**config.mk**
```make
export PLATFORM = ihp-sg13g2
export DESIGN_NAME = wb_byte_bridge
export DESIGN_NICKNAME = d
export VERILOG_FILES = /design/src/rtl/ft_mcs_pkg.sv /design/src/rtl/wb_master_single.sv /design/src/rtl/wb_byte_bridge.sv
export SDC_FILE = /design/constraint.sdc
export NUM_CORES = 1
export LEC_CHECK = 0
export BUFFER_PORTS_ARGS = -buffer_cell sg13g2_buf_2
export CORE_MARGIN = 20
export CORE_UTILIZATION = 36
export CTS_CLUSTER_DIAMETER = 100
export CTS_CLUSTER_SIZE = 5
export DETAILED_ROUTE_END_ITERATION = 8
export PLACE_DENSITY = 0.52
export SYNTH_ARGS = -nofsm -noshare
export SYNTH_HDL_FRONTEND = slang
export SYNTH_HIERARCHICAL = 1
export SYNTH_SLANG_ARGS = --single-unit
```
**constraint.sdc**
```tcl
create_clock -name CLK -period 2.22 [get_ports CLK]
set_clock_uncertainty 0.2 [all_clocks]
set_input_delay 0.444 -clock CLK [delete_from_list [all_inputs] [get_ports CLK]]
set_output_delay 0.444 -clock CLK [all_outputs]
set_load 0.005 [all_outputs]
```
**src/rtl/ft_mcs_pkg.sv**
```systemverilog
// Shared types and codes for the host-link MMIO bridge.
package ft_mcs_pkg;

  // Host command bytes
  localparam logic [7:0] CMD_WR = 8'h57;
  localparam logic [7:0] CMD_RD = 8'h52;

  // Response status bytes
  localparam logic [7:0] ST_ACK = 8'h06;
  localparam logic [7:0] ST_TMO = 8'h15;
  localparam logic [7:0] ST_BAD = 8'h3F;

  // Data bytes following the status byte on a read response
  localparam int unsigned RESP_RD_BYTES = 4;

  typedef enum logic [2:0] {
    CMD,
    ADDR,
    DATA,
    BUS,
    RESP
  } state_t;

  // Single-beat bus request handed from the parser to the cycle engine
  typedef struct packed {
    logic        we;
    logic [31:0] adr;
    logic [31:0] dat;
  } wb_req_t;

endpackage

```
**src/rtl/wb_master_single.sv**
```systemverilog
// Single-beat Wishbone classic cycle engine with an ACK timeout.
module wb_master_single
  import ft_mcs_pkg::*;
#(
  parameter int unsigned ADDR_WIDTH     = 32,
  parameter int unsigned DATA_WIDTH     = 32,
  parameter int unsigned TIMEOUT_CYCLES = 1024
) (
  input  logic                  CLK,
  input  logic                  RST,
  input  logic                  start_i,
  input  wb_req_t               req_i,
  output logic                  done_c_o,
  output logic                  timeout_c_o,
  output logic [DATA_WIDTH-1:0] rdata_c_o,
  output logic                  wb_cyc_o,
  output logic                  wb_stb_o,
  output logic                  wb_we_o,
  output logic [ADDR_WIDTH-1:0] wb_adr_o,
  output logic [DATA_WIDTH-1:0] wb_dat_o,
  input  logic [DATA_WIDTH-1:0] wb_dat_i,
  input  logic                  wb_ack_i
);

  localparam int unsigned TMO_W = $clog2(TIMEOUT_CYCLES) + 1;

  logic                  cyc_q;
  logic                  we_q;
  logic [ADDR_WIDTH-1:0] adr_q;
  logic [DATA_WIDTH-1:0] dat_q;
  logic [TMO_W-1:0]      tmo_q;
  logic                  tmo_hit_c;

  // ACK takes priority over a coincident timeout
  assign tmo_hit_c   = (tmo_q == TMO_W'(TIMEOUT_CYCLES - 1));
  assign done_c_o    = cyc_q & wb_ack_i;
  assign timeout_c_o = cyc_q & ~wb_ack_i & tmo_hit_c;
  assign rdata_c_o   = wb_dat_i;

  assign wb_cyc_o = cyc_q;
  assign wb_stb_o = cyc_q;
  assign wb_we_o  = we_q;
  assign wb_adr_o = adr_q;
  assign wb_dat_o = dat_q;

  // Launch on start, hold until ACK or timeout; counter clears on launch
  always_ff @(posedge CLK or negedge RST) begin
    if (!RST) begin
      cyc_q <= 1'b0;
      we_q  <= 1'b0;
      adr_q <= '0;
      dat_q <= '0;
      tmo_q <= '0;
    end else if (start_i) begin
      cyc_q <= 1'b1;
      we_q  <= req_i.we;
      adr_q <= ADDR_WIDTH'(req_i.adr);
      dat_q <= DATA_WIDTH'(req_i.dat);
      tmo_q <= '0;
    end else if (cyc_q) begin
      if (done_c_o || timeout_c_o) begin
        cyc_q <= 1'b0;
      end
      tmo_q <= tmo_q + TMO_W'(1);
    end
  end

endmodule

```
**src/rtl/wb_byte_bridge.sv**
```systemverilog
// Byte-stream command parser driving single-beat Wishbone cycles, with byte responses.
module wb_byte_bridge
  import ft_mcs_pkg::*;
#(
  parameter int unsigned ADDR_WIDTH     = 32,
  parameter int unsigned DATA_WIDTH     = 32,
  parameter int unsigned TIMEOUT_CYCLES = 1024
) (
  input  logic                  CLK,
  input  logic                  RST,
  input  logic [7:0]            rx_data,
  input  logic                  rx_valid,
  output logic                  rx_ready,
  output logic [7:0]            tx_data,
  output logic                  tx_valid,
  input  logic                  tx_ready,
  output logic                  wb_cyc,
  output logic                  wb_stb,
  output logic                  wb_we,
  output logic [ADDR_WIDTH-1:0] wb_adr,
  output logic [DATA_WIDTH-1:0] wb_dat_o,
  input  logic [DATA_WIDTH-1:0] wb_dat_i,
  input  logic                  wb_ack,
  output logic                  busy
);

  state_t                state_q, state_d;
  logic [1:0]            cnt_q, cnt_d;
  logic                  we_q, we_d;
  logic [31:0]           addr_q, addr_d;
  logic [31:0]           wdata_q, wdata_d;
  logic [31:0]           resp_q, resp_d;
  logic [2:0]            left_q, left_d;
  logic [7:0]            tx_data_q, tx_data_d;
  logic                  tx_valid_q, tx_valid_d;
  logic                  rx_ready_q, rx_ready_d;
  logic                  busy_q, busy_d;
  logic                  rx_fire_c;
  logic                  start_c;
  logic                  done_c;
  logic                  timeout_c;
  logic [DATA_WIDTH-1:0] rdata_c;
  wb_req_t               req_c;

  assign rx_fire_c = rx_valid & rx_ready_q;
  assign req_c     = '{we: we_q, adr: addr_d, dat: wdata_d};

  assign rx_ready = rx_ready_q;
  assign tx_data  = tx_data_q;
  assign tx_valid = tx_valid_q;
  assign busy     = busy_q;

  wb_master_single #(
    .ADDR_WIDTH    (ADDR_WIDTH),
    .DATA_WIDTH    (DATA_WIDTH),
    .TIMEOUT_CYCLES(TIMEOUT_CYCLES)
  ) u_wb_master (
    .CLK        (CLK),
    .RST        (RST),
    .start_i    (start_c),
    .req_i      (req_c),
    .done_c_o   (done_c),
    .timeout_c_o(timeout_c),
    .rdata_c_o  (rdata_c),
    .wb_cyc_o   (wb_cyc),
    .wb_stb_o   (wb_stb),
    .wb_we_o    (wb_we),
    .wb_adr_o   (wb_adr),
    .wb_dat_o   (wb_dat_o),
    .wb_dat_i   (wb_dat_i),
    .wb_ack_i   (wb_ack)
  );

  // State and registered outputs
  always_ff @(posedge CLK or negedge RST) begin
    if (!RST) begin
      state_q    <= CMD;
      cnt_q      <= '0;
      we_q       <= 1'b0;
      addr_q     <= '0;
      wdata_q    <= '0;
      resp_q     <= '0;
      left_q     <= '0;
      tx_data_q  <= '0;
      tx_valid_q <= 1'b0;
      rx_ready_q <= 1'b0;
      busy_q     <= 1'b0;
    end else begin
      state_q    <= state_d;
      cnt_q      <= cnt_d;
      we_q       <= we_d;
      addr_q     <= addr_d;
      wdata_q    <= wdata_d;
      resp_q     <= resp_d;
      left_q     <= left_d;
      tx_data_q  <= tx_data_d;
      tx_valid_q <= tx_valid_d;
      rx_ready_q <= rx_ready_d;
      busy_q     <= busy_d;
    end
  end

  // Packet parser, bus launch and response sequencing
  always_comb begin
    state_d    = state_q;
    cnt_d      = cnt_q;
    we_d       = we_q;
    addr_d     = addr_q;
    wdata_d    = wdata_q;
    resp_d     = resp_q;
    left_d     = left_q;
    tx_data_d  = tx_data_q;
    tx_valid_d = tx_valid_q;
    start_c    = 1'b0;

    unique case (state_q)
      CMD: begin
        cnt_d = '0;
        if (rx_fire_c) begin
          if (rx_data == CMD_WR) begin
            we_d    = 1'b1;
            state_d = ADDR;
          end else if (rx_data == CMD_RD) begin
            we_d    = 1'b0;
            state_d = ADDR;
          end else begin
            tx_data_d  = ST_BAD;
            tx_valid_d = 1'b1;
            left_d     = '0;
            state_d    = RESP;
          end
        end
      end
      ADDR: begin
        if (rx_fire_c) begin
          addr_d = {addr_q[23:0], rx_data};
          cnt_d  = cnt_q + 2'd1;
          if (cnt_q == 2'd3) begin
            if (we_q) begin
              state_d = DATA;
            end else begin
              state_d = BUS;
              start_c = 1'b1;
            end
          end
        end
      end
      DATA: begin
        if (rx_fire_c) begin
          wdata_d = {wdata_q[23:0], rx_data};
          cnt_d   = cnt_q + 2'd1;
          if (cnt_q == 2'd3) begin
            state_d = BUS;
            start_c = 1'b1;
          end
        end
      end
      BUS: begin
        if (done_c || timeout_c) begin
          tx_data_d  = done_c ? ST_ACK : ST_TMO;
          tx_valid_d = 1'b1;
          resp_d     = (done_c && !we_q) ? 32'(rdata_c) : 32'h0;
          left_d     = we_q ? 3'd0 : 3'(RESP_RD_BYTES);
          state_d    = RESP;
        end
      end
      RESP: begin
        if (tx_ready) begin
          if (left_q == 3'd0) begin
            tx_valid_d = 1'b0;
            state_d    = CMD;
          end else begin
            tx_data_d = resp_q[31:24];
            resp_d    = {resp_q[23:0], 8'h00};
            left_d    = left_q - 3'd1;
          end
        end
      end
      default: state_d = CMD;
    endcase

    rx_ready_d = (state_d == CMD) || (state_d == ADDR) || (state_d == DATA);
    busy_d     = (state_d != CMD);
  end

endmodule
```
**ihp-sg13g2_excerpts/config.mk**
```make
# Excerpt of ihp-sg13g2/config.mk
# The design's config.mk overrides what is set with ?=.
export DONT_USE_CELLS += \
sg13g2_lgcp_1 \
sg13g2_sighold \
sg13g2_slgcp_1 \
sg13g2_dfrbp_2
export IO_PLACER_V ?= Metal2
export IO_PLACER_H ?= Metal3
export MIN_ROUTING_LAYER    ?= Metal2
export MAX_ROUTING_LAYER    ?= Metal5
```
**ihp-sg13g2_excerpts/tech.lef**
```lef
# Excerpt of ihp-sg13g2/lef/sg13g2_tech.lef
LAYER Metal2
  TYPE ROUTING ;
  DIRECTION VERTICAL ;
  PITCH 0.48 ;
  WIDTH 0.20 ;
END Metal2
LAYER Metal3
  TYPE ROUTING ;
  DIRECTION HORIZONTAL ;
  PITCH 0.42 ;
  WIDTH 0.20 ;
END Metal3
LAYER Metal4
  TYPE ROUTING ;
  DIRECTION VERTICAL ;
  PITCH 0.48 ;
  WIDTH 0.20 ;
END Metal4
LAYER Metal5
  TYPE ROUTING ;
  DIRECTION HORIZONTAL ;
  PITCH 0.42 ;
  WIDTH 0.20 ;
END Metal5
# Excerpt of ihp-sg13g2/lef/sg13g2_stdcell.lef
SITE CoreSite
  CLASS CORE ;
  SIZE 0.48 BY 3.78 ;
END CoreSite
```
**ihp-sg13g2_excerpts/setRC.tcl**
```tcl
# Excerpt of ihp-sg13g2/setRC.tcl
# kohm/um and pF/um, for estimates until the routed wires are extracted.
set_layer_rc -layer Metal2 -resistance 2.53519E-03 -capacitance 1.69121E-04
set_layer_rc -layer Metal3 -resistance 1.54329E-03 -capacitance 1.82832E-04
set_layer_rc -layer Metal4 -resistance 6.31424E-04 -capacitance 1.66454E-04
set_layer_rc -layer Metal5 -resistance 6.84051E-04 -capacitance 8.57431E-05
set_wire_rc -signal -resistance 2.07259E-03 -capacitance 1.73072E-04
set_wire_rc -clock -resistance 2.48603E-03 -capacitance 1.44812E-04
```
**ihp-sg13g2_excerpts/cells.lib**
```liberty
/* Parts of the Liberty data used for synthesis and timing (excerpt, values as in the source).
   Cells: for some kinds of gate, the type with the most total area after synthesis of the first
   run. Some cells of the worst setup path after synthesis of the first run are included. Some of
   that path's arcs have their delay table, with only the index points near the path's slews and
   loads. Of an arc's conditions, only those that set its delay on the path are kept. Further tables
   are examples, with their first few index points only. Everything else is left out. */
/* ihp-sg13g2/lib/sg13g2_stdcell_typ_1p20V_25C.lib */
library (sg13g2_stdcell_typ_1p20V_25C) {
  delay_model : table_lookup;
  capacitive_load_unit (1,pf);
  leakage_power_unit : "1pW";
  time_unit : "1ns";
  voltage_unit : "1V";
  input_threshold_pct_fall : 50;
  input_threshold_pct_rise : 50;
  nom_temperature : 25;
  nom_voltage : 1.2;
  output_threshold_pct_fall : 50;
  output_threshold_pct_rise : 50;
  slew_lower_threshold_pct_fall : 20;
  slew_lower_threshold_pct_rise : 20;
  slew_upper_threshold_pct_fall : 80;
  slew_upper_threshold_pct_rise : 80;
  operating_conditions (sg13g2_stdcell_typ_1p20V_25C) {
    process : 1;
    temperature : 25;
    voltage : 1.2;
  }
  power_lut_template (POWER_7x7ds1) {
    variable_1 : input_transition_time;
    variable_2 : total_output_net_capacitance;
  }
  lu_table_template (TIMING_DELAY_7x7ds1) {
    variable_1 : input_net_transition;
    variable_2 : total_output_net_capacitance;
  }
  power_lut_template (passive_POWER_7x1ds1) {
    variable_1 : input_transition_time;
  }
  cell (sg13g2_a21o_1) {
    area : 12.7008;
    cell_leakage_power : 158.296;
    pin (X) {
      direction : "output";
      function : "((A1*A2)+B1)";
      max_capacitance : 0.3;
    }
    pin (A1) {
      direction : "input";
      capacitance : 0.00271758;
    }
    pin (A2) {
      direction : "input";
      capacitance : 0.00280734;
    }
    pin (B1) {
      direction : "input";
      capacitance : 0.00263163;
    }
  }
  cell (sg13g2_a21oi_1) {
    area : 9.072;
    pin (Y) {
      direction : "output";
      function : "!((A1*A2)+B1)";
      max_capacitance : 0.3;
      timing () {
        related_pin : "B1";
        timing_sense : negative_unate;
        timing_type : combinational;
        when : "(A1 * !A2)";
        cell_fall (TIMING_DELAY_7x7ds1) {
          index_1 ("0.0186, 0.0966, 0.174, 0.3294");
          index_2 ("0.001, 0.0234, 0.039");
          values ( \
            "0.0222611, 0.0743531, 0.10908", \
            "0.0440485, 0.120523, 0.158282", \
            "0.0556424, 0.155019, 0.199287", \
            "0.0705636, 0.206756, 0.263456" \
          );
        }
      }
    }
    pin (A1) {
      direction : "input";
      capacitance : 0.00301392;
    }
    pin (A2) {
      direction : "input";
      capacitance : 0.00304949;
    }
    pin (B1) {
      direction : "input";
      capacitance : 0.00287829;
    }
  }
  cell (sg13g2_buf_2) {
    area : 9.072;
    pin (X) {
      direction : "output";
      function : "A";
      max_capacitance : 0.6;
      timing () {
        related_pin : "A";
        timing_sense : positive_unate;
        timing_type : combinational;
        cell_rise (TIMING_DELAY_7x7ds1) {
          index_1 ("0.0186, 0.0966, 0.174");
          index_2 ("0.001, 0.0468, 0.078");
          values ( \
            "0.0560683, 0.126202, 0.169967", \
            "0.0935084, 0.164723, 0.20844", \
            "0.117733, 0.190429, 0.234213" \
          );
        }
      }
    }
    pin (A) {
      direction : "input";
      capacitance : 0.00261926;
    }
  }
  cell (sg13g2_dfrbpq_1) {
    area : 48.9888;
    cell_leakage_power : 510.516;
    pin (Q) {
      direction : "output";
      function : "IQ";
      max_capacitance : 0.3;
    }
    pin (CLK) {
      direction : "input";
      capacitance : 0.00276968;
      internal_power () {
        rise_power (passive_POWER_7x1ds1) {
          index_1 ("0.0186, 0.0966");
          values ( \
            "0.0110468, 0.0106605" \
          );
        }
      }
    }
    pin (D) {
      direction : "input";
      capacitance : 0.00141962;
    }
    pin (RESET_B) {
      direction : "input";
      capacitance : 0.00508666;
    }
    ff (IQ,IQN) {
      clear : "RESET_B'";
      clocked_on : "CLK";
      next_state : "D";
    }
  }
  cell (sg13g2_mux2_1) {
    area : 18.144;
    cell_leakage_power : 246.339;
    pin (X) {
      direction : "output";
      function : "(!S*A0)+(S*A1)";
      max_capacitance : 0.3;
      internal_power () {
        related_pin : "S";
        rise_power (POWER_7x7ds1) {
          index_1 ("0.0186, 0.0966, 0.174");
          index_2 ("0.001, 0.0234, 0.039");
          values ( \
            "0.00907677, 0.00945737, 0.00948487", \
            "0.00898543, 0.00934673, 0.00940513", \
            "0.00895423, 0.00924473, 0.00930633" \
          );
        }
      }
    }
    pin (A0) {
      direction : "input";
      capacitance : 0.00278055;
    }
    pin (A1) {
      direction : "input";
      capacitance : 0.00288461;
    }
    pin (S) {
      direction : "input";
      capacitance : 0.00505031;
    }
  }
  cell (sg13g2_nand2_1) {
    area : 7.2576;
    cell_leakage_power : 81.2456;
    pin (Y) {
      direction : "output";
      function : "!(A*B)";
      max_capacitance : 0.3;
    }
    pin (A) {
      direction : "input";
      capacitance : 0.00288593;
    }
    pin (B) {
      direction : "input";
      capacitance : 0.00297812;
    }
  }
  cell (sg13g2_nand3b_1) {
    area : 12.7008;
    pin (Y) {
      direction : "output";
      function : "!(!A_N*B*C)";
      max_capacitance : 0.3;
      timing () {
        related_pin : "B";
        timing_sense : negative_unate;
        timing_type : combinational;
        cell_fall (TIMING_DELAY_7x7ds1) {
          index_1 ("0.0186, 0.0966");
          index_2 ("0.001, 0.0234, 0.039");
          values ( \
            "0.0562315, 0.19242, 0.285745", \
            "0.0810279, 0.225939, 0.319727" \
          );
        }
      }
    }
    pin (A_N) {
      direction : "input";
      capacitance : 0.00222256;
    }
    pin (B) {
      direction : "input";
      capacitance : 0.00297309;
    }
    pin (C) {
      direction : "input";
      capacitance : 0.00298984;
    }
  }
  cell (sg13g2_nor2_1) {
    area : 7.2576;
    pin (Y) {
      direction : "output";
      function : "!(A+B)";
      max_capacitance : 0.3;
      timing () {
        related_pin : "B";
        timing_sense : negative_unate;
        timing_type : combinational;
        cell_rise (TIMING_DELAY_7x7ds1) {
          index_1 ("0.0966, 0.174");
          index_2 ("0.001, 0.0234");
          values ( \
            "0.0583183, 0.203188", \
            "0.0706742, 0.236449" \
          );
        }
      }
    }
    pin (A) {
      direction : "input";
      capacitance : 0.00304068;
    }
    pin (B) {
      direction : "input";
      capacitance : 0.00291906;
    }
  }
}
```
# Cells and area after synthesis of the first run, for the excerpt's cell types
# synth_cells_by_type
cell_type,n,total_area_um2
dfrbpq_1,193,9454.8
mux2_1,136,2467.6
nand2_1,51,370.1
a21o_1,26,330.2
buf_2,18,163.3
nor2_1,21,152.4
a21oi_1,15,136.1
nand3b_1,4,50.8
types not in the excerpt (25),216,2225.9
all cells,680,15351.2

# Worst setup path after synthesis of the first run, arc by arc
# Ideal clock, no wire load.
# synth_path_start
kind,input-to-reg
port_arrival_ns,0.4440
# synth_arcs
cell_type,pins,edge_in_out,input_transition_ns,output_load_pF,arc_delay_ns,out_arrival_ns
nand3b_1,B to Y,rise to fall,0.0000,0.0115,0.1134,0.5574
nor2_1,B to Y,fall to rise,0.1229,0.0027,0.0738,0.6312
buf_2,A to X,rise to rise,0.0605,0.0262,0.1151,0.7463
buf_2,A to X,rise to rise,0.0650,0.0488,0.1519,0.8982
a21oi_1,B1 to Y,rise to fall,0.1084,0.0028,0.0524,0.9507
nor2b_1,A to Y,fall to rise,0.0456,0.0027,0.0534,1.0041
buf_2,A to X,rise to rise,0.0464,0.0240,0.1047,1.1088
buf_1,A to X,rise to rise,0.0603,0.0340,0.1631,1.2719
mux2_1,S to X,rise to fall,0.1466,0.0014,0.1870,1.4589
# synth_path_end
arrival_time_ns,1.4589
required_ns,1.8982
path_slack_ns,0.4393

==> flow_summary.ini, run 1 <==
[worst_hold_path]
min_path_cells = 3
hp-class = in2reg

[synth]
ys_top_cells_by_area = dfrbpq_1, mux2_1, nand2_1
synth_ff_type = dfrbpq_1
synthCells = 680
syn_avg_cell_area_um2 = 22.6
syn-cell-area_um2 = 15400
synth_top_area_share_pct = 61.6
yosysMostFrequentCell = dfrbpq_1
yosysWarnings = 4
syn-num-nets = 725
seq_area_frac_synth_pct = 61.6
synth_area_leader_cell = dfrbpq_1
synth.distinct_cells = 33
synth_common_cells = dfrbpq_1, mux2_1, nand2_1
synth_seq_cells = 193

[finish]
final_net_count = 918
num_antenna_cells = 0
instances_no_fill = 872
post-route-util_pct = 43.4
synthToLayoutAreaGrowth_pct = 16.7
drive_gt1_share_pct = 23.7

[setup_path]
startpoint = u_wb_master/tmo_q[6]$_DFFE_PN0P_
endpoint = resp_q[24]$_DFFE_PN0P_
crit_fanout = 8
critPathRequiredTime_ps = 2260
r2r-start = u_wb_master/tmo_q[6]$_DFFE_PN0P_
r2r_slack_ps = 320
critPathLaunchType = flop
reg2regPathDepth = 11
worstSetupPathType = reg2reg
end_kind = flop
cp_data_arrival_time_ps = 1940
timing.rr.end = resp_q[24]$_DFFE_PN0P_

[detailed_routing]
wl_metal2_um = 14600
wl_metal4_um = 302
num_vias = 5438
wl_per_cell_um = 32.3
drc = 0
drtIter0Drc = 180
viasPerCell = 6.24
metal3_length_um = 13300
wl_um = 28200
postRouteAntennaNets = 0
dr.pass1.iters = 4

[status]
status = finished with violations
violations = max-fanout violations

[clocking]
hold_buffers = 0
clock_latency_ps = 380
clk_path_buf_depth = 3
cts_setup_buffers = 0
cts_tree = done
clkSinkCount = 193
clk_pin_slew_ps = 30
cts_max_level = 5
cts_buffers = 49
cts-root-buf = buf_8
cts_resized = 0

[sta]
fin_crit_sh_pct = 85.6
slew_headroom_pct = 80.8
fmax_mhz = 526
worst_pin_slew_ps = 482
grt_setup_unrepaired = false
period_minus_slack_ps = 1900
setup_tns_ps = 0
hold_violations = 0
drv_slew = 0
drv_fanout = 1
setup_violations = 0

[floorplanning]
die_y_um = 247
floorplan.initialDensity_pct = 37.2
fp.dieW_um = 247
taps = 0
row_count = 53
core_area_um2 = 41300
io_pins = 123
dieArea_um2 = 60800

[grt]
grt_first_pass_wirelength_um = 43400
grt_max_degree = 17
first_global_vias = 6040
gr-usage-all-layers_pct = 6.20
grt-ovfl-total = 0
antenna_found_initial = 0

[run]
drv_cap = 0

[placement]
gp_congestion = 0.539
portBuffers = 122
dp_hpwl_um = 21900
dp.cells = 822

[power_and_ir_drop]
powerDensity_nw_per_um2 = 444
p_leak_nw = 1570
vdd_drop_max_mv = 5.88
## registers in the layout, summed over array words and instances (netlist names), 8 cells and up
signal and flops:
addr_q 32, resp_q 32, tx_data 8, u_wb_master/tmo_q 11
u_wb_master/wb_adr_o 32, u_wb_master/wb_dat_o 32, wdata_q 32
## worst max-delay path, stage by stage, from the launching register on
cell and delay (ps):
dfrbpq_1 220, nand4_1 180, nor4_1 190, nor2b_1 160, nor2_1 80, nand2b_2 70
nand4_1 100, buf_4 120, buf_1 120, buf_1 180, a21oi_2 80, a21o_1 80
## worst min path at each step
stage               slack (ps)                      to              startpoint
finish                      50   resp_q[6]$_DFFE_PN0P_             wb_dat_i[6]
global route                30   resp_q[2]$_DFFE_PN0P_             wb_dat_i[2]
CTS                         20   resp_q[2]$_DFFE_PN0P_             wb_dat_i[2]
detailed placement          80  resp_q[31]$_DFFE_PN0P_  resp_q[31]$_DFFE_PN0P_
global placement            80   resp_q[0]$_DFFE_PN0P_   resp_q[0]$_DFFE_PN0P_
floorplan                   60  tx_data[6]$_DFFE_PN0P_  resp_q[30]$_DFFE_PN0P_
## layout make-up
| cell class | instances | area, µm² |
|---|---|---|
| Clock inverter | 1 | 5.44 |
| Timing Repair Buffer | 215 | 1820 |
| Fill cell | 2413 | 23300 |
| Clock buffer | 49 | 1500 |
| Sequential cell | 193 | 9450 |
| Multi-Input combinational cell | 394 | 5020 |
| Inverter | 20 | 109 |
## report_power, final
group	total [mW]	switching, mW	internal (mW)
combinational	0.0997	0.0655	0.0341
sequential	4.66	0.000942	4.66
clock	3.20	1.06	2.14
total	7.96	1.13	6.83
## cells in the final DEF (no fill, tap or decap), drive strengths merged
| cell | count |
|---|---|
| buf | 264 |
| dfrbpq | 193 |
| mux2 | 136 |
| nand2 | 51 |
| a21oi | 35 |
| nand3 | 31 |
| o21ai | 26 |
| a21o | 26 |
| nor2 | 23 |
| inv | 21 |
| a22oi | 11 |
| nor2b | 9 |
| nand4 | 6 |
| nor3 | 6 |
| and2 | 5 |
| nand2b | 5 |
| nand3b | 4 |
| or2 | 4 |
| or3 | 4 |
| nor4 | 4 |
| xnor2 | 3 |
| and3 | 2 |
| xor2 | 2 |
| a221oi | 1 |
## logic make-up after synthesis
family                    after synthesis  share of synthesized area [%]
xor gates and xnor gates                5                          0.473
DFF                                   193                           61.6
muxes                                 136                           16.1
and+or+nand+nor                       154                           8.78
AOI/OAI and AO/OA                      99                           7.34
buffers and inverters                  93                           5.74
## metrics by stage
step                      hold slack [ps]  instance area, µm²  total power [mW]  setup slack (ps)
after floorplan                      62.2               15400              4.72               439
after global placement               77.1               16400              4.80               268
after detailed placement             76.0               16400              4.80               116
after CTS                            20.9               17900              8.00               283
after global routing                 30.8               17900              8.16               121
final                                50.7               17900              7.96               321
## per-layer routing
metal	vias to the layer above	share of wire (%)	track usage, %
Metal1	2874	-	-
Metal2	2507	52	14.7
Metal3	57	47	10.4
Metal4	0	1.1	0.0927
Metal5	-	0	0
Note: power is estimated with default switching activity, not from simulation.
==> inputs of run 2 (changes only) <==
- CORE_UTILIZATION: 36 -> 57
- PLACE_DENSITY: 0.52 -> 0.79
==> run 2 against run 1 <==
Compared with the run above:
- the flow still finishes with violations (max-fanout violations)
- maximum frequency down 0.35%
- core utilization up 25 points
- via count up 2.1%
- critical path type unchanged
- critical endpoint is now resp_q[20]$_DFFE_PN0P_
==> flow_summary.ini, run 2 (synthesis gave the netlist of run 1 again) <==
[status]
status = finished with violations
violations = max-fanout violations

[detailed_routing]
metal3_length_um = 11500
num_vias = 5553
wl_metal2_um = 14700
postRouteAntennaNets = 0
drc = 0
drtIter0Drc = 251
wl_per_cell_um = 31.2
dr.pass1.iters = 5
wl_um = 26900
viasPerCell = 6.43
wl_metal4_um = 662

[placement]
dp_hpwl_um = 20200
gp_congestion = 0.555
dp_slack_ps = 255
portBuffers = 122

[worst_hold_path]
hp-class = in2reg
hold_start = wb_dat_i[5]

[power_and_ir_drop]
powerDensity_nw_per_um2 = 445
vdd_drop_max_mv = 5.69
p_leak_nw = 650

[sta]
setup_ws_ps = 314
slew_headroom_pct = 83.5
grt_setup_unrepaired = false
fmax_mhz = 525
fin_crit_sh_pct = 85.9
drv_fanout = 1
period_minus_slack_ps = 1910
drv_slew = 0
setup_tns_ps = 0
hold_violations = 0
setup_violations = 0
worst_pin_slew_ps = 415

[grt]
grt-ovfl-total = 0
first_global_vias = 5992
antenna_found_initial = 0
gr-usage-all-layers_pct = 8.63
grt_first_pass_wirelength_um = 41700
grt_max_degree = 17

[clocking]
cts_buffers = 49
cts-root-buf = buf_8
clk_pin_slew_ps = 30
cts_max_level = 5
clkSinkCount = 193
cts_tree = done
cts_setup_buffers = 0
clock_latency_ps = 370
hold_buffers = 0
clk_path_buf_depth = 3
cts_resized = 0

[floorplanning]
row_count = 42
die_y_um = 204
io_pins = 123
dieArea_um2 = 41700
taps = 0
fp.dieW_um = 204
core_area_um2 = 26000
floorplan.initialDensity_pct = 59.1

[setup_path]
critPathLaunchType = flop
startpoint = u_wb_master/tmo_q[6]$_DFFE_PN0P_
cp_data_arrival_time_ps = 1960
worstSetupPathType = reg2reg
end_kind = flop
r2r-start = u_wb_master/tmo_q[6]$_DFFE_PN0P_
crit_fanout = 8
critPathRequiredTime_ps = 2280

[finish]
fillCellCount = 1077
drive_gt1_share_pct = 23.6
post-route-util_pct = 68.7
final_cell_mix = dfrbpq_1, mux2_1, buf_2
final_common_cell = dfrbpq_1
synthToLayoutAreaGrowth_pct = 16.3
final_net_count = 910
num_antenna_cells = 0

[run]
drv_cap = 0
[run 2: cell count changes in the layout (fill, tap and decap cells not counted), sizes merged]
| cell | before | now |
|---|---|---|
| buf | 264 | 256 |
[run 2: report_power, final]
group          internal (mW)  switching, mW
logic                 0.0332         0.0647
clock network           2.14           1.04
registers               4.66       0.000897
[run 2: metrics by stage]
| stage | instance area (µm²) | std cells | total power, mW | hold WS, ps |
|---|---|---|---|---|
| 2_1_floorplan | 15400 | 680 | 4.72 | 62.2 |
| 3_3_place_gp | 16300 | 814 | 4.79 | 73.3 |
| 3_5_place_dp | 16300 | 814 | 4.80 | 75.7 |
| 4_1_cts | 17900 | 864 | 7.96 | 33.3 |
| 5_1_grt | 17900 | 864 | 8.12 | 34.6 |
| 6_report | 17900 | 864 | 7.94 | 46.1 |
[run 2: path summary, 6_finish.rpt]
path                                                         to  slack (ps)  cells after the start
max reg2reg                              resp_q[20]$_DFFE_PN0P_         310                     11
min reg2reg                               resp_q[6]$_DFFE_PN0P_          80                      2
max                                      resp_q[20]$_DFFE_PN0P_         310                     11
max in group asynchronous  u_wb_master/wb_dat_o[19]$_DFFE_PN0P_        1070                      4
min in group asynchronous                resp_q[20]$_DFFE_PN0P_         150                      1
min                                       resp_q[5]$_DFFE_PN0P_          50                      3
[run 2: worst max-delay path, stage by stage (launching register included)]
cell      delay (ps)
dfrbpq_1         220
nand4_1          180
nor4_1           210
nor2b_1          140
nor2_1            80
nand2b_2          70
nand4_1          140
buf_8            130
buf_2            110
buf_1            150
a21oi_2           80
a21o_1            80
[run 2: layer usage]
metal   track usage (%)  vias to the layer above  share of wire [%]
Metal4            0.190                        5                2.5
Metal5                0                        -               0.10
Metal2             22.0                     2570                 55
Metal1                -                     2865                  -
Metal3             13.3                      113                 43
[run 2: layout make-up]
class | count | area [µm²] | share of cell area [%]
Sequential cell | 193 | 9450 | 53.0
Inverter | 20 | 109 | 0.610
Multi-Input combinational cell | 394 | 5020 | 28.1
Clock inverter | 1 | 5.44 | 0.0305
Clock buffer | 49 | 1500 | 8.42
Timing Repair Buffer | 207 | 1770 | 9.90
==> inputs of run 3 (changes only) <==
==> constraint.sdc (replaced) <==
create_clock -name CLK -period 2.22 [get_ports CLK]
set_clock_uncertainty 0.2 [all_clocks]
set_input_delay 0.111 -clock CLK [delete_from_list [all_inputs] [get_ports CLK]]
set_output_delay 0.111 -clock CLK [all_outputs]
set_load 0.02 [all_outputs]
==> run 3 against run 2 <==
Compared with the run above:
- the flow still finishes with violations (max-fanout violations)
- sequential power about the same
- setup slack lost 96 ps
- cell count increased by 5.7%
- first-iteration DRC count increased by 51%
- design area rose by 4.3%
- via count increased by 3.0%
- total power up 0.41%
- critical path depth is 3 lower
- clock power hardly changed
- die area stayed put
- largest power group unchanged
==> flow_summary.ini, run 3 (synthesis gave the netlist of run 1 again) <==
[status]
violations = max-fanout violations
status = finished with violations

[finish]
final_common_cell = dfrbpq_1
final_net_count = 959
final_cell_mix = dfrbpq_1, mux2_1, buf_2
num_antenna_cells = 0
drive_gt1_share_pct = 22.5
post-route-util_pct = 71.6
fillCellCount = 1030
synthToLayoutAreaGrowth_pct = 21.3
fin_area_um2 = 18600

[clocking]
cts_tree = done
clk_path_buf_depth = 3
clk_pin_slew_ps = 30
cts_max_level = 5
cts-root-buf = buf_8
clkSinkCount = 193
clock_latency_ps = 370
cts_resized = 0
cts_buffers = 49

[worst_hold_path]
hp-class = reg2reg
min_path_cells = 2
holdPathEnd = resp_q[31]$_DFFE_PN0P_
hold_start = resp_q[31]$_DFFE_PN0P_

[detailed_routing]
metal3_length_um = 11700
dr.pass1.iters = 4
wl_per_cell_um = 30.5
postRouteAntennaNets = 0
drtIter0Drc = 379
wl_metal4_um = 616
wl_um = 27800
top_layer_used = Metal4
viasPerCell = 6.27
wl_metal2_um = 15600
num_vias = 5721
drc = 0

[placement]
placed_cell_area_um2 = 16400
gp_congestion = 0.552
portBuffers = 122
dp_slack_ps = 340
dp_hpwl_um = 20600

[setup_path]
cp_data_arrival_time_ps = 2050
worstSetupPathType = reg2reg
critPathLaunchType = flop
timing.rr.end = we_q$_DFFE_PN0P_
r2r-start = state_q[0]$_DFF_PN0_
reg2regPathDepth = 8
crit_fanout = 6
end_kind = flop
r2r_slack_ps = 220
critPathRequiredTime_ps = 2270

[floorplanning]
io_pins = 123
fp.dieW_um = 204
core_area_um2 = 26000
dieArea_um2 = 41700
floorplan.initialDensity_pct = 59.1
taps = 0
row_count = 42
die_y_um = 204

[grt]
grt-ovfl-total = 0
grt_first_pass_wirelength_um = 43400
antenna_found_initial = 0
grt_max_degree = 17
gr-usage-all-layers_pct = 8.97
first_global_vias = 6115

[sta]
drv_fanout = 1
setup_ws_ps = 218
period_minus_slack_ps = 2000
hold_violations = 0
worst_hold_slack_ps = 81.6
drv_slew = 0
fmax_mhz = 500
setup_tns_ps = 0
fin_crit_sh_pct = 90.2
setup_violations = 0
grt_setup_unrepaired = false
worst_pin_slew_ps = 455
slew_headroom_pct = 81.9

[power_and_ir_drop]
p_leak_nw = 618
powerDensity_nw_per_um2 = 428
vdd_drop_max_mv = 7.48

[run]
drv_cap = 0
## run 3: cell type report
type	instances	area, µm²	share of cell area (%)
clock buffers	49	1500	8.08
multi-input cells	394	5020	26.9
flip-flops and latches	193	9450	50.8
inverters	20	109	0.585
repair buffers	256	2530	13.6
clock inverters	1	5.44	0.0292
## run 3: report_power, final
| part | internal (mW) | switching, mW |
|---|---|---|
| combinational | 0.0744 | 0.0744 |
| sequential | 4.66 | 0.000906 |
| clock | 2.14 | 1.03 |
| total | 6.87 | 1.10 |
## run 3: critical path: stages (launching register included)
cell and delay [ps]:
dfrbpq_1 220, buf_1 130, or2_1 160, nor2_2 160, nand3b_1 130, a21oi_1 90, dlygate4sd3_1 380, a21oi_1 40
dlygate4sd3_1 390
## run 3: per-layer routing
metal   vias to the layer above  track usage [%]
Metal1                     2962                -
Metal2                     2651             23.8
Metal3                      108             13.1
Metal4                        0            0.137
Metal5                        -                0
## run 3: worst max path at each step
stage               slack [ps]  cells after the start            startpoint                                    to
floorplan                  590                      9    rx_ready$_DFF_PN0_  u_wb_master/wb_adr_o[11]$_DFFE_PN0P_
global placement           380                      7  state_q[2]$_DFF_PN0_   u_wb_master/wb_dat_o[2]$_DFFE_PN0P_
detailed placement         340                      7  state_q[2]$_DFF_PN0_  u_wb_master/wb_dat_o[10]$_DFFE_PN0P_
CTS                        270                      8  state_q[0]$_DFF_PN0_                      we_q$_DFFE_PN0P_
global route               100                      8  state_q[0]$_DFF_PN0_                      we_q$_DFFE_PN0P_
finish                     220                      8  state_q[0]$_DFF_PN0_                      we_q$_DFFE_PN0P_
## run 3: timing repair
item	CTS	global route
setup buffers	0	0
hold buffers	46	0
endpoints found under the hold margin	94	0
## run 3: metrics by stage
| stage | std cells | total power [mW] |
|---|---|---|
| final | 913 | 7.97 |
| after CTS | 913 | 8.00 |
| after global routing | 913 | 8.15 |
| after global placement | 817 | 4.79 |
| after floorplan | 680 | 4.72 |
| after detailed placement | 817 | 4.80 |
